===== src/rtl/regfile_dump_reader_if.sv =====
// Byte stream (valid/ready) carrying the framed register dump.
// The master drives valid/data/last and the slave returns ready.
interface regfile_dump_reader_if #(
  parameter int DATA_W = 8
);
  logic              out_valid;
  logic              out_ready;
  logic [DATA_W-1:0] out_data;
  logic              out_last;

  modport master (output out_valid, output out_data, output out_last, input out_ready);
  modport slave  (input out_valid, input out_data, input out_last, output out_ready);
endinterface


===== src/rtl/regfile_dump_reader.sv =====
// Walks the register file's second read port and streams a framed dump: header, R0..R(NUM_REGS-1).
// Define REGFILE_DUMP_CHECKSUM_EN to append a modulo-2^DATA_W sum byte after the register bytes.
module regfile_dump_reader #(
  parameter int                NUM_REGS = 4,
  parameter int                ADDR_W   = 3,
  parameter int                DATA_W   = 8,
  parameter logic [DATA_W-1:0] HDR_BYTE = 8'hA5
) (
  input  logic                  clk,
  input  logic                  rst,
  input  logic                  start,
  output logic [ADDR_W-1:0]     rd_addr,
  input  logic [DATA_W-1:0]     rd_data,
  regfile_dump_reader_if.master out_if,
  output logic                  busy,
  output logic                  done
);

  localparam logic [ADDR_W-1:0] LAST_IDX = ADDR_W'(NUM_REGS - 1);

  typedef enum logic [2:0] {
    S_IDLE,
    S_HDR,
    S_READ,
    S_SEND
`ifdef REGFILE_DUMP_CHECKSUM_EN
    , S_CSUM
`endif
  } state_t;

  state_t              state_q, state_d;
  logic [ADDR_W-1:0]   idx_q, idx_d;
  logic [ADDR_W-1:0]   rd_addr_q, rd_addr_d;
  logic                out_valid_q, out_valid_d;
  logic [DATA_W-1:0]   out_data_q, out_data_d;
  logic                out_last_q, out_last_d;
  logic                busy_q, busy_d;
  logic                done_q, done_d;
  logic                xfer;
`ifdef REGFILE_DUMP_CHECKSUM_EN
  logic [DATA_W-1:0]   sum_q, sum_d;
`endif

  assign xfer = out_valid_q && out_if.out_ready;

  always_comb begin
    state_d     = state_q;
    idx_d       = idx_q;
    out_valid_d = out_valid_q;
    out_data_d  = out_data_q;
    out_last_d  = out_last_q;
    done_d      = 1'b0;
`ifdef REGFILE_DUMP_CHECKSUM_EN
    sum_d       = sum_q;
`endif
    case (state_q)
      S_IDLE: begin
        if (start) begin
          state_d     = S_HDR;
          out_data_d  = HDR_BYTE;
          out_valid_d = 1'b1;
          out_last_d  = 1'b0;
          idx_d       = '0;
`ifdef REGFILE_DUMP_CHECKSUM_EN
          sum_d       = '0;
`endif
        end
      end
      S_HDR: begin
        if (xfer) begin
          state_d     = S_READ;
          out_valid_d = 1'b0;
        end
      end
      S_READ: begin
        // rd_data already reflects any same-cycle write forwarded by the register file
        out_data_d  = rd_data;
        out_valid_d = 1'b1;
`ifdef REGFILE_DUMP_CHECKSUM_EN
        out_last_d  = 1'b0;
        sum_d       = sum_q + rd_data;
`else
        out_last_d  = (idx_q == LAST_IDX);
`endif
        state_d     = S_SEND;
      end
      S_SEND: begin
        if (xfer) begin
          out_valid_d = 1'b0;
          out_last_d  = 1'b0;
          if (idx_q == LAST_IDX) begin
`ifdef REGFILE_DUMP_CHECKSUM_EN
            state_d     = S_CSUM;
            out_data_d  = sum_q;
            out_valid_d = 1'b1;
            out_last_d  = 1'b1;
`else
            state_d     = S_IDLE;
            done_d      = 1'b1;
`endif
          end else begin
            idx_d   = idx_q + ADDR_W'(1);
            state_d = S_READ;
          end
        end
      end
`ifdef REGFILE_DUMP_CHECKSUM_EN
      S_CSUM: begin
        if (xfer) begin
          out_valid_d = 1'b0;
          out_last_d  = 1'b0;
          state_d     = S_IDLE;
          done_d      = 1'b1;
        end
      end
`endif
      default: state_d = S_IDLE;
    endcase
    // Outputs are registered, so derive them from the upcoming state
    busy_d    = (state_d != S_IDLE);
    rd_addr_d = (state_d == S_READ) ? idx_d : '0;
  end

  always_ff @(posedge clk) begin
    if (rst) begin
      state_q     <= S_IDLE;
      idx_q       <= '0;
      rd_addr_q   <= '0;
      out_valid_q <= 1'b0;
      out_data_q  <= '0;
      out_last_q  <= 1'b0;
      busy_q      <= 1'b0;
      done_q      <= 1'b0;
`ifdef REGFILE_DUMP_CHECKSUM_EN
      sum_q       <= '0;
`endif
    end else begin
      state_q     <= state_d;
      idx_q       <= idx_d;
      rd_addr_q   <= rd_addr_d;
      out_valid_q <= out_valid_d;
      out_data_q  <= out_data_d;
      out_last_q  <= out_last_d;
      busy_q      <= busy_d;
      done_q      <= done_d;
`ifdef REGFILE_DUMP_CHECKSUM_EN
      sum_q       <= sum_d;
`endif
    end
  end

  assign rd_addr          = rd_addr_q;
  assign out_if.out_valid = out_valid_q;
  assign out_if.out_data  = out_data_q;
  assign out_if.out_last  = out_last_q;
  assign busy             = busy_q;
  assign done             = done_q;

endmodule


===== src/flat_wrapper.sv =====
// flat-port wrapper written by rule: the top's interface ports become plain ports
module regfile_dump_reader_flat 
#(
  parameter int                NUM_REGS = 4,
  parameter int                ADDR_W   = 3,
  parameter int                DATA_W   = 8,
  parameter logic [DATA_W-1:0] HDR_BYTE = 8'hA5
)
  (clk, rst, start, rd_addr, rd_data, busy, done, out_if_out_valid, out_if_out_data, out_if_out_last, out_if_out_ready);
  regfile_dump_reader_if #(.DATA_W(DATA_W)) out_if_i ();
  input  logic clk;
  input  logic rst;
  input  logic start;
  output logic [ADDR_W-1:0] rd_addr;
  input  logic [DATA_W-1:0] rd_data;
  output logic busy;
  output logic done;
  output wire logic [$bits(out_if_i.out_valid)-1:0] out_if_out_valid;
  output wire logic [$bits(out_if_i.out_data)-1:0] out_if_out_data;
  output wire logic [$bits(out_if_i.out_last)-1:0] out_if_out_last;
  input wire logic [$bits(out_if_i.out_ready)-1:0] out_if_out_ready;
  assign out_if_out_valid = out_if_i.out_valid;
  assign out_if_out_data = out_if_i.out_data;
  assign out_if_out_last = out_if_i.out_last;
  assign out_if_i.out_ready = out_if_out_ready;
  regfile_dump_reader #(.NUM_REGS(NUM_REGS), .ADDR_W(ADDR_W), .DATA_W(DATA_W), .HDR_BYTE(HDR_BYTE)) u_core (.clk(clk), .rst(rst), .start(start), .rd_addr(rd_addr), .rd_data(rd_data), .out_if(out_if_i), .busy(busy), .done(done));
endmodule

===== config.mk =====
export PLATFORM = ihp-sg13g2
export DESIGN_NAME = regfile_dump_reader_flat
export DESIGN_NICKNAME = d
export VERILOG_FILES = /design/src/rtl/regfile_dump_reader_if.sv /design/src/rtl/regfile_dump_reader.sv /design/src/flat_wrapper.sv
export SDC_FILE = /design/constraint.sdc
export NUM_CORES = 1
export LEC_CHECK = 0
export BUFFER_PORTS_ARGS = -buffer_cell sg13g2_buf_2
export CORE_AREA = 20 20 83 86
export CTS_CLUSTER_DIAMETER = 100
export DETAILED_ROUTE_END_ITERATION = 10
export DIE_AREA = 0 0 103 106
export PLACE_DENSITY = 0.69
export SLEW_MARGIN = 20
export SYNTH_ARGS = -nofsm -noshare
export SYNTH_HDL_FRONTEND = slang
export SYNTH_SLANG_ARGS = --single-unit
export TNS_END_PERCENT = 100

===== constraint.sdc =====
create_clock -name clk -period 0.8 [get_ports clk]
set_input_delay 0.16 -clock clk [delete_from_list [all_inputs] [get_ports clk]]
set_output_delay 0.16 -clock clk [all_outputs]
set_load 0.02 [all_outputs]

==> results of run 1 <==
[sequential cells by signal, indices dropped and copies added, names as in the netlist]
register and cells:
u_core.idx_q 3, u_core.busy 1, u_core.done 1, u_core.state_q 2, u_core.out_if.out_data 8, u_core.out_if.out_valid 1, u_core.out_if.out_last 1, u_core.rd_addr 3
[synthesized netlist by cell type, drive strengths merged]
cell / n / area, sq um
and2: 1 / 9.072
o21ai: 6 / 54.43
tiehi: 1 / 7.258
nand3: 2 / 18.14
xnor2: 2 / 29.03
a221oi: 4 / 58.06
nand2b: 2 / 18.14
a22oi: 1 / 10.85
nand2: 8 / 61.69
dfrbpq: 20 / 979.8
buf: 5 / 85.28
nand4: 2 / 21.77
nor4: 3 / 32.66
and3: 3 / 38.10
a21oi: 8 / 72.58
nor3: 9 / 81.65
inv: 9 / 48.99
or2: 2 / 18.14
nor2b: 3 / 30.84
nor2: 4 / 29.03
[metal layers]
layer / wire length, um / share of wire [%]
Metal2: 1810 / 56
Metal4: 56 / 1.7
Metal5: 0 / 0
Metal3: 1350 / 42
[stage by stage]
| step | util, % | TNS (ps) | hold WS (ps) | power, mW | instances |
|---|---|---|---|---|---|
| 2_1_floorplan | - | 0 | 270.4 | 1.501 | 114 |
| 3_3_place_gp | 55.29 | 0 | 290.7 | 1.555 | 147 |
| 3_5_place_dp | 55.29 | -24.97 | 299.7 | 1.558 | 147 |
| 4_1_cts | 56.83 | 0 | 124.8 | 1.884 | 153 |
| 5_1_grt | 58.75 | -194.8 | 116.7 | 1.969 | 156 |
| 6_report | 58.75 | 0 | 139.2 | 1.890 | 156 |
[layout by cell type (no fill, tap or decap), types with 3 or more instances in the layout]
cell type / instances
sg13g2_inv_1: 9
sg13g2_dfrbpq_1: 17
sg13g2_nor2_1: 4
sg13g2_tiehi: 20
sg13g2_nor4_1: 3
sg13g2_buf_2: 33
sg13g2_nor3_1: 8
sg13g2_nand2_1: 7
sg13g2_buf_1: 11
sg13g2_o21ai_1: 6
sg13g2_a221oi_1: 4
sg13g2_and3_1: 3
sg13g2_a21oi_1: 7
sg13g2_dfrbpq_2: 3
[worst max-delay path, cell delays in order, from the launching register on]
cell	delay, ps
sg13g2_dfrbpq_2	230
sg13g2_nor2_1	60
sg13g2_or2_1	160
sg13g2_a221oi_1	180
[layout make-up]
class                   instances  area, sq um
inverters                       9        48.99
clock buffers                   5        45.36
multi-input cells              60        596.9
flip-flops and latches         20        985.2
repair buffers                 42        395.5
tie cells                      20        145.2
fillers                       213         1557
[power by group through the flow]
stage | clock, mW | sequential, mW | combinational (mW)
2_1_floorplan | 0 | 1.43 | 0.0699
3_3_place_gp | 0 | 1.42 | 0.139
3_5_place_dp | 0 | 1.42 | 0.141
4_1_cts | 0.346 | 1.40 | 0.142
5_1_grt | 0.390 | 1.40 | 0.181
6_report | 0.327 | 1.40 | 0.164
[logic make-up after synthesis]
family / count (synthesis)
buffers and inverters: 14
other: 1
AOI/OAI and AO/OA: 19
DFF: 20
and+or+nand+nor: 39
xor gates and xnor gates: 2
[worst max-delay path by stage]
stage                                          from                                      to  cells after the start
5_1_grt                u_core.state_q[0]$_SDFF_PP0_              u_core.idx_q[1]$_SDFF_PP0_                      4
3_5_place_dp           u_core.state_q[0]$_SDFF_PP0_  u_core.out_if.out_data[0]$_SDFFE_PP0P_                      4
2_1_floorplan  u_core.out_if.out_valid$_SDFFE_PP0P_              u_core.idx_q[1]$_SDFF_PP0_                      4
3_3_place_gp           u_core.state_q[0]$_SDFF_PP0_  u_core.out_if.out_data[7]$_SDFFE_PP0P_                      4
6_report               u_core.state_q[1]$_SDFF_PP0_  u_core.out_if.out_data[0]$_SDFFE_PP0P_                      3
4_1_cts                u_core.state_q[0]$_SDFF_PP0_            u_core.rd_addr[2]$_SDFF_PP0_                      4
[what timing repair did]
item                                    CTS  global route
setup buffers                             1             3
pin swaps                                 0             4
resized for setup                         3             7
cloned                                    0             0
endpoints found under the setup margin    7            18
==> results.txt, run 1 <==
The flow ran to the end, and the final reports show no timing, DRC or antenna violations. The simple-gate share of the synthesized area is 21.06%. The share of layout cells above drive strength 1 is 27.56%.

After detailed routing, the number of vias per cell comes to 5.237. The largest net degree at the start of global routing came out at 9. The maximum ir drop on the vdd rail came out at 16.81 mV. The clock latency of the later-clocked register in the worst-skew pair came out at 190 ps. The worst setup path is launched from a flop. The arrival time at the worst endpoint came out at 820 ps. 0 antenna diodes ended up in the layout.

TritonCTS built the clock tree. Setup slack on the worst reg-to-reg path comes out at 30 ps. The clock sink count is 20. The count of TritonRoute iterations in the first routing pass came out at 4.

Once placement finished, the instance area stood at 2087 sq um. The routing usage on Metal4 came out at 0%. The worst flop-to-flop path startpoint is u_core.state_q[1]$_SDFF_PP0_.

The layout-stage area growth over the synthesis result came out at 30.00%. The combined area of all synthesized cells is 1706 sq um. The x dimension of the die came out at 103 um. The height of the die came out at 106 um. The setup slack after placement is -19.16 ps. The sequential share of power is 74.0%. The initial antenna violation count is 0. The logic gate share of total power is 8.7%. The overall die area is 10920 sq um. The total routed wirelength came out at 3217 um. Measured against the total synthesized area, the mux share comes to 0%. The final worst clock skew came out at 4.530 ps. Clock tree synthesis inserted a total of 5 buffers.

The final setup violation count is 0. The via count of the routed design came out at 817. For this run, global-route usage on Metal3 was measured as 6.748%. The setup slack of the critical path after layout is 31.58 ps. The post-route standard cell area excluding fillers is 2217 sq um.

Power spread over the standard cell area amounts to 852.4 nW/um^2. The global-route wire length before repair is 5112 um. The required time at the worst-slack endpoint is 850 ps.

Timing would allow up to 1.301 GHz. The instance count along the most critical hold path is 3. The worst slew margin relative to its limit came out at 93.80%. Setup repair after global routing could not meet its margin everywhere. For this run the aggregate overflow at the end of global routing stands at 0. The count of different cell masters after synthesis came out at 25.

The hold violation total from the final report came out at 0. For hold timing, the worst endpoint is u_core.out_if.out_data[1]$_SDFFE_PP0P_. The Metal2 demand-to-capacity share in global routing came out at 12.00%. The cell chosen for the clock root is sg13g2_buf_2. At the pin with the least slew margin, the transition time is 155.6 ps. The floorplan row count is 16. The worst register-to-register path ends at u_core.out_if.out_data[0]$_SDFFE_PP0P_. The internal power is 1.583 mW. The number of well taps is 0. The worst setup path is captured at a flop. Routability-driven placement finished with a final weighted congestion of 0.5013. The CTS clock-pin slew for the worst setup and hold paths is 60 ps. The area fraction in compound gates after synthesis is 11.49%. The average wire length per cell after detail routing came out at 20.62 um. The number of hold buffers added after CTS came out at 0. The max-fanout violation count came out at 0. Measured in cells, the most critical reg-to-reg path has a length of 3. In the global route stage, overall resource usage came out at 4.489%. The power share of the clock group is 17.3%. The origin of the worst min-delay path is rd_data[1]. The detailed placement HPWL came out at 2574 um. The final-stage net count is 170.

The area of the core region came out at 3774 sq um. The average size of a mapped cell is 17.95 sq um. The count of antenna-violating nets left after detailed routing came out at 0. The post-synthesis share of cell area spent on xor and xnor gates came out at 1.702%. The largest buffer count on any clock path came out at 2. The critical path in this run is classified as reg2reg. The I/O pin count is 27. The global-route layer with the greatest usage is Metal2. In this run switching power makes up 16.25% of total power. The reported net switching power is 0.3071 mW. The effective utilization at floorplan came out at 45.19%.

The violation count after the first detailed-route iteration is 102. Counting I/O delays and the setup requirement, the final critical path takes 768.4 ps. Synthesis inferred 20 register bits. The synthesis warning total is 1.

The tightest min-delay check is of the in2reg type. Summing the sequential cell areas from Yosys gives 57.45% of the chip area. Of the available clock period, the critical path in the final layout requires 96.05%.

After synthesis, the largest family of logic cells by area is simple AND/OR/NAND/NOR gates. Synthesis produced 95 cells. In this run the static leakage power is 106.8 nW. The DRC violation count after routing is 0. The number of global-route vias before repair is 812. Across the run, the number of max-cap violations was 0. The largest fanout of any net on the critical path is 5. During placement, the flow inserted port buffers numbering 26. In this run the number of H-tree levels came out at 2. The final number of max-transition violations came to 0.
(Power assumes the default switching activity.)
==> inputs of run 2 (changes only) <==
--- a/config.mk
+++ b/config.mk
@@ -11,6 +11,7 @@
 export DETAILED_ROUTE_END_ITERATION = 10
 export DIE_AREA = 0 0 103 106
 export PLACE_DENSITY = 0.69
+export RECOVER_POWER = 100
 export SLEW_MARGIN = 20
 export SYNTH_ARGS = -nofsm -noshare
 export SYNTH_HDL_FRONTEND = slang
==> results.txt, run 2 (synthesis results as in run 1) <==
Status: complete, no violations (unchanged). The detailed placement HPWL came out at 2574 um (unchanged). The post-place instance area came out at 2087 sq um (unchanged). The global-route usage over all layers is 4.489% (unchanged). The initial antenna violation count is 0 (unchanged). The maximum level of the CTS H-tree is 2 (unchanged).

The reg-to-reg endpoint is u_core.rd_addr[0]$_SDFF_PP0_ (was u_core.out_if.out_data[0]$_SDFFE_PP0P_). The number of well taps came out at 0 (unchanged). The final setup violation count is 0 (unchanged). The largest net degree at the start of global routing came out at 9 (unchanged).

The nature of the critical path startpoint is a flop (unchanged). The max-fanout violation count is 0 (unchanged). The category of the worst setup path capture point is a flop (unchanged). The instance count along the most critical hold path came out at 3 (unchanged). The largest fanout of any net on the critical path is 6 (was 5). The number of buffers created by CTS came out at 5 (unchanged). The number of global-route vias before repair was 812 (unchanged). The fill cell instance count of the final layout is 216 (was 213). The cell chosen for the clock root was sg13g2_buf_2 (unchanged).

The via count of the routed design is 808 (was 817). The placed instance count is 147 (unchanged). The share of the cycle needed by the critical path after routing was 95.93% (was 96.05%). The number of cells on the worst reg-to-reg path is 4 (was 3). The final number of max-transition violations is 0 (unchanged).

The number of diodes was 0 (unchanged). The number of hold buffers added after CTS came out at 0 (unchanged). The slew at the pin closest to its max-slew limit is 156.1 ps (was 155.6 ps). The hold violation total from the final report is 0 (unchanged). The TritonCTS clock tree is done (unchanged). The count of buffers inserted at the top-level ports was 26 (unchanged). The floorplan row count is 16 (unchanged).

The internal reg-to-reg setup slack came to 30 ps (about the same). The number of flip-flops in the largest register came to 8 (unchanged). The violation count after the first detailed-route iteration came to 85 (was 102). The worst flop-to-flop path startpoint was u_core.state_q[0]$_SDFF_PP0_ (was u_core.state_q[1]$_SDFF_PP0_). The highest achievable clock rate is 1.303 GHz (was 1.301 GHz). The worst slew margin relative to its limit came to 93.77% (was 93.80%). The number of cells in the finished layout apart from fillers is 156 (unchanged). The post-route standard cell area excluding fillers came out at 2190 sq um (was 2217 sq um). The clock latency of the later-clocked register in the worst-skew pair is 190 ps (about the same). The average wire length per cell after detail routing came out at 20.40 um (was 20.62 um). The summed negative setup slack over all endpoints is 0 ps (unchanged). The overall die area came out at 10920 sq um (unchanged). The layout-stage area growth over the synthesis result was 28.40% (was 30.00%). The residual overflow from global routing was 0 (unchanged). The largest buffer count on any clock path is 2 (unchanged). The start-to-end type of the worst setup path was reg2reg (unchanged). The arrival time at the worst endpoint was 830 ps (was 820 ps). The leakage component of the power came out at 107.5 nW (was 106.8 nW). The weighted congestion at the end of routability-driven global placement came out at 0.5013 (unchanged). The share of layout cells above drive strength 1 is 17.95% (was 27.56%).

The count of TritonRoute iterations in the first routing pass is 4 (unchanged). The CTS clock-pin slew for the worst setup and hold paths is 60 ps (about the same). The area of the core region came out at 3774 sq um (unchanged). The worst hold endpoint is u_core.out_if.out_data[1]$_SDFFE_PP0P_ (unchanged). The required time at the worst-slack endpoint came out at 860 ps (was 850 ps). The most frequent standard cell in the layout excluding fill and tap cells is sg13g2_buf_1 (was sg13g2_buf_2). The DRC violation count after routing came out at 0 (unchanged).

The height of the die is 106 um (unchanged). The post-route minimum period is 767.4 ps (was 768.4 ps). Commonest non-fill, non-tap cells in the layout: sg13g2_buf_1, sg13g2_tiehi, sg13g2_buf_2 (was sg13g2_buf_2, sg13g2_tiehi, sg13g2_dfrbpq_1). The path class of the lowest-slack min-delay path is in2reg (unchanged). The areal power density over the cells is 860.3 nW/um^2 (was 852.4 nW/um^2). The x dimension of the die came to 103 um (unchanged).

The final worst clock skew is 4.923 ps (was 4.530 ps). The effective utilization at floorplan is 45.19% (unchanged). The clock sink count is 20 (unchanged). The max-cap check violation count came out at 0 (unchanged). The origin of the worst min-delay path is rd_data[1] (unchanged). The count of antenna-violating nets left after detailed routing is 0 (unchanged). The maximum ir drop on the vdd rail came to 16.81 mV (about the same). The total routed wirelength was 3182 um (was 3217 um).

The via density per instance came out at 5.179 (was 5.237). RSZ-0062 raised after global routing: true (unchanged). The I/O pin count came out at 27 (unchanged). The global-route wire length before repair came out at 5112 um (unchanged). The final-stage net count is 170 (unchanged).
==> run 2: final cells by class <==
cell class	count	area [sq um]	area share, %
flip-flops and latches	20	983.4	44.90
multi-input cells	60	596.9	27.26
repair buffers	42	370.1	16.90
tie cells	20	145.2	6.628
inverters	9	48.99	2.237
clock buffers	5	45.36	2.071
==> run 2: worst max-delay path: stages, from the launching register on <==
cell             delay (ps)
sg13g2_dfrbpq_2         230
sg13g2_nand3_1           80
sg13g2_buf_2            110
sg13g2_buf_1            110
sg13g2_nor3_1           110
==> run 2: worst max-delay path by stage <==
| stage | to | startpoint |
|---|---|---|
| 2_1_floorplan | u_core.idx_q[1]$_SDFF_PP0_ | u_core.out_if.out_valid$_SDFFE_PP0P_ |
| 3_3_place_gp | u_core.out_if.out_data[7]$_SDFFE_PP0P_ | u_core.state_q[0]$_SDFF_PP0_ |
| 3_5_place_dp | u_core.out_if.out_data[0]$_SDFFE_PP0P_ | u_core.state_q[0]$_SDFF_PP0_ |
| 4_1_cts | u_core.rd_addr[2]$_SDFF_PP0_ | u_core.state_q[0]$_SDFF_PP0_ |
| 5_1_grt | u_core.idx_q[1]$_SDFF_PP0_ | u_core.state_q[0]$_SDFF_PP0_ |
| 6_report | u_core.rd_addr[0]$_SDFF_PP0_ | u_core.state_q[0]$_SDFF_PP0_ |
==> run 2: what timing repair did <==
action                                  4_1_cts  5_1_grt
setup buffers                                 1        3
endpoints found under the setup margin        7       18
gates resized for setup                       3        7
pin swaps                                     0        4
==> run 2: per-stage QoR <==
step	util [%]	power, mW	worst slack (ps)	hold WS, ps
floorplan	-	1.501	37.23	270.4
global placement	55.29	1.555	9.512	290.7
detailed placement	55.29	1.558	-19.16	299.7
CTS	56.83	1.884	3.240	124.8
global route	58.03	1.963	-30.64	116.6
finish	58.03	1.884	32.56	141.9
==> run 2: power by group <==
part / total [mW] / internal, mW / switching, mW
Combinational: 0.159 / 0.0686 / 0.0906
Clock: 0.327 / 0.124 / 0.203
Sequential: 1.40 / 1.38 / 0.0137
==> run 2: metal layers <==
metal	vias to the layer above	GRT usage [%]	wire [um]
Metal1	445	-	-
Metal5	-	0	0
Metal2	355	12.00	1799
Metal3	8	6.748	1334
Metal4	0	0	48
==> inputs of run 3 (changes only) <==
--- a/config.mk
+++ b/config.mk
@@ -10,7 +10,7 @@
 export CTS_CLUSTER_DIAMETER = 100
 export DETAILED_ROUTE_END_ITERATION = 10
 export DIE_AREA = 0 0 103 106
-export PLACE_DENSITY = 0.69
+export PLACE_DENSITY_LB_ADDON = 0.08
 export RECOVER_POWER = 100
 export SLEW_MARGIN = 20
 export SYNTH_ARGS = -nofsm -noshare
==> constraint.sdc (replaced) <==
create_clock -name clk -period 0.9 [get_ports clk]
set_input_delay 0.18 -clock clk [delete_from_list [all_inputs] [get_ports clk]]
set_output_delay 0.18 -clock clk [all_outputs]
set_load 0.02 [all_outputs]
==> results.txt, run 3 (synthesis results as in run 1) <==
The wire length the detailed router placed on Metal2 is 1608 um (was 1799 um). The via count of the routed design is 808 (unchanged). The amount of wire on Metal3 after detailed routing came out at 1356 um (was 1334 um).

The reported net switching power is 0.2621 mW (was 0.3072 mW). The required time at the worst-slack endpoint came to 950 ps (was 860 ps). The tightest hold margin came out at 155.5 ps (was 141.9 ps). The number of cells on the worst reg-to-reg path is 4 (unchanged). The post-route minimum period came to 836.1 ps (was 767.4 ps). The placed instance count came out at 144 (was 147). The most frequent standard cell in the layout excluding fill and tap cells was sg13g2_buf_1 (unchanged).

The height of the die is 106 um (unchanged). The max-fanout violation count is 0 (unchanged). The largest stage delay on the critical path was 220 ps (was 230 ps). Status: complete, no violations (unchanged). CP cell instances: buf_1 -> nand2b_1 -> a21oi_1 -> nor4_1 (was nand3_1 -> buf_2 -> buf_1 -> nor3_1). The weighted congestion at the end of routability-driven global placement is 0.4963 (was 0.5013).

The number of buffer and inverter stages on the critical path came out at 1 (was 2). The layout-stage area growth over the synthesis result came out at 22.98% (was 28.40%). The TritonCTS clock tree is done (unchanged). The area of the core region came to 3774 sq um (unchanged). The category of the worst setup path capture point is a flop (unchanged). The via density per instance is 5.316 (was 5.179). The number of hold buffers added after CTS came out at 0 (unchanged).

The I/O pin count came out at 27 (unchanged). The cell chosen for the clock root was sg13g2_buf_2 (unchanged). The maximum ir drop on the vdd rail is 3.738 mV (was 16.81 mV). The internal power is 1.383 mW (was 1.577 mW).

The number of buffers created by CTS was 5 (unchanged). The number of flip-flops in the largest register came out at 8 (unchanged). The logic gate share of total power is 7.3% (was 8.5%). The largest net degree at the start of global routing was 9 (unchanged). The number of diodes is 0 (unchanged). The residual overflow from global routing came out at 0 (unchanged). The summed negative setup slack over all endpoints came out at 0 ps (unchanged). The share of layout cells above drive strength 1 is 11.84% (was 17.95%). The final number of max-transition violations came out at 0 (unchanged). The clock latency of the later-clocked register in the worst-skew pair came out at 190 ps (about the same). The start-to-end type of the worst setup path is reg2reg (unchanged). The path class of the lowest-slack min-delay path was in2reg (unchanged). The leakage component of the power is 108.9 nW (was 107.5 nW). The x dimension of the die is 103 um (unchanged). The number of well taps came out at 0 (unchanged). The total routed wirelength came to 3014 um (was 3182 um). The largest fanout of any net on the critical path was 8 (was 6). The initial antenna violation count came out at 0 (unchanged). The violation count after the first detailed-route iteration came out at 65 (was 85). The final-stage net count is 166 (was 170).

The count of antenna-violating nets left after detailed routing came to 0 (unchanged). The maximum level of the CTS H-tree came out at 2 (unchanged). The share of the cycle needed by the critical path after routing was 92.89% (was 95.93%). The global-route usage over all layers is 4.152% (was 4.489%). The arrival time at the worst endpoint came out at 890 ps (was 830 ps). The count of TritonRoute iterations in the first routing pass is 4 (unchanged).

The CTS clock-pin slew for the worst setup and hold paths came out at 60 ps (about the same). The worst hold endpoint was u_core.out_if.out_data[4]$_SDFFE_PP0P_ (was u_core.out_if.out_data[1]$_SDFFE_PP0P_). The worst flop-to-flop path startpoint is u_core.state_q[0]$_SDFF_PP0_ (unchanged). The hold violation total from the final report came out at 0 (unchanged). The count of buffers inserted at the top-level ports came out at 26 (unchanged). The category of cells accounting for the largest share of critical-path delay is simple AND/OR/NAND/NOR gates (was flip-flops). The sequential share of power came out at 75.3% (was 74.2%). The areal power density over the cells came to 784.5 nW/um^2 (was 860.3 nW/um^2).

The routed length on Metal4 came out at 49 um (was 48 um). The global-route wire length before repair was 4708 um (was 5112 um). The detailed placement HPWL came to 2377 um (was 2574 um). The number of global-route vias before repair came out at 787 (was 812).

The nature of the critical path startpoint is a flop (unchanged). The instance count along the most critical hold path is 3 (unchanged). The slowest cell on the critical path is sg13g2_dfrbpq_1 (was sg13g2_dfrbpq_2). The effective utilization at floorplan is 45.19% (unchanged). The switching power share of the total is 15.93% (was 16.31%). The worst slew margin relative to its limit was 93.59% (was 93.77%). Commonest non-fill, non-tap cells in the layout: sg13g2_buf_1, sg13g2_dfrbpq_1, sg13g2_tiehi (was sg13g2_buf_1, sg13g2_tiehi, sg13g2_buf_2).

The origin of the worst min-delay path is rd_data[4] (was rd_data[1]). The number of cells in the finished layout apart from fillers was 152 (was 156). The reg-to-reg endpoint is u_core.idx_q[0]$_SDFF_PP0_ (was u_core.rd_addr[0]$_SDFF_PP0_).

The final setup violation count came out at 0 (unchanged). The max-cap check violation count is 0 (unchanged). The slew at the pin closest to its max-slew limit is 160.7 ps (was 156.1 ps).

The power share of the clock group came out at 17.4% (about the same). The number of cells on the critical path came to 4 (unchanged). The overall die area is 10920 sq um (unchanged).

The clock sink count came to 20 (unchanged). The final worst clock skew is 7.752 ps (was 4.923 ps). The floorplan row count came out at 16 (unchanged). The highest achievable clock rate is 1.196 GHz (was 1.303 GHz). The largest buffer count on any clock path came out at 2 (unchanged). The internal reg-to-reg setup slack came out at 60 ps (was 30 ps). The DRC violation count after routing came out at 0 (unchanged). The average wire length per cell after detail routing is 19.83 um (was 20.40 um).
run 3: cell count changes in the layout (fill, tap and decap cells not counted), moves of 2 or more:
cell / delta
sg13g2_buf_2: -2
sg13g2_dfrbpq_2: -2
sg13g2_dfrbpq_1: +2
sg13g2_buf_8: -2
run 3: timing repair:
action                     4_1_cts  5_1_grt
resized for setup                0        1
setup endpoints to repair        0        8
hold endpoints to repair         0        0
setup buffers                    0        3
run 3: worst min-delay path: stages:
cell and delay [ps]:
sg13g2_buf_2 60, sg13g2_nand2_1 30, sg13g2_a21oi_1 50
run 3: metrics by stage:
step | cell area, sq um | worst slack, ps | util [%] | total power [mW]
after floorplan | 1843 | 137.2 | - | 1.335
after global placement | 2059 | 60.46 | 54.57 | 1.380
after detailed placement | 2059 | 39.79 | 54.57 | 1.382
after CTS | 2105 | 20.34 | 55.77 | 1.663
after global routing | 2097 | -8.040 | 55.58 | 1.712
final | 2097 | 63.95 | 55.58 | 1.645
run 3: worst max-delay path by stage:
stage / slack, ps / to / startpoint
after global placement: 60 / u_core.idx_q[1]$_SDFF_PP0_ / out_if_out_ready
after CTS: 20 / u_core.out_if.out_data[3]$_SDFFE_PP0P_ / u_core.state_q[1]$_SDFF_PP0_
after global routing: -8 / u_core.out_if.out_last$_SDFFE_PP0P_ / u_core.state_q[1]$_SDFF_PP0_
final: 60 / u_core.idx_q[0]$_SDFF_PP0_ / u_core.state_q[0]$_SDFF_PP0_
after detailed placement: 40 / u_core.done$_SDFF_PP0_ / out_if_out_ready
after floorplan: 140 / u_core.idx_q[1]$_SDFF_PP0_ / u_core.out_if.out_valid$_SDFFE_PP0P_
run 3: area by class of cell:
cell class              count  area (sq um)
clock buffers               5         45.36
fillers                   224          1677
inverters                   9         48.99
multi-input cells          60         580.6
flip-flops and latches     20         979.8
tie cells                  20         145.2
repair buffers             38         297.6
run 3: power by group through the flow:
stage | registers, mW | logic, mW | clock network, mW
after global routing | 1.24 | 0.136 | 0.339
final | 1.24 | 0.120 | 0.286
after detailed placement | 1.26 | 0.124 | 0
after CTS | 1.24 | 0.124 | 0.301
after global placement | 1.26 | 0.123 | 0
after floorplan | 1.27 | 0.0621 | 0
run 3: per-layer routing:
metal,up-vias,global-route usage (%),share of wire (%)
Metal1,440,-,-
Metal5,-,0,0
Metal4,0,0,1.6
Metal2,356,10.85,53
Metal3,12,6.419,45
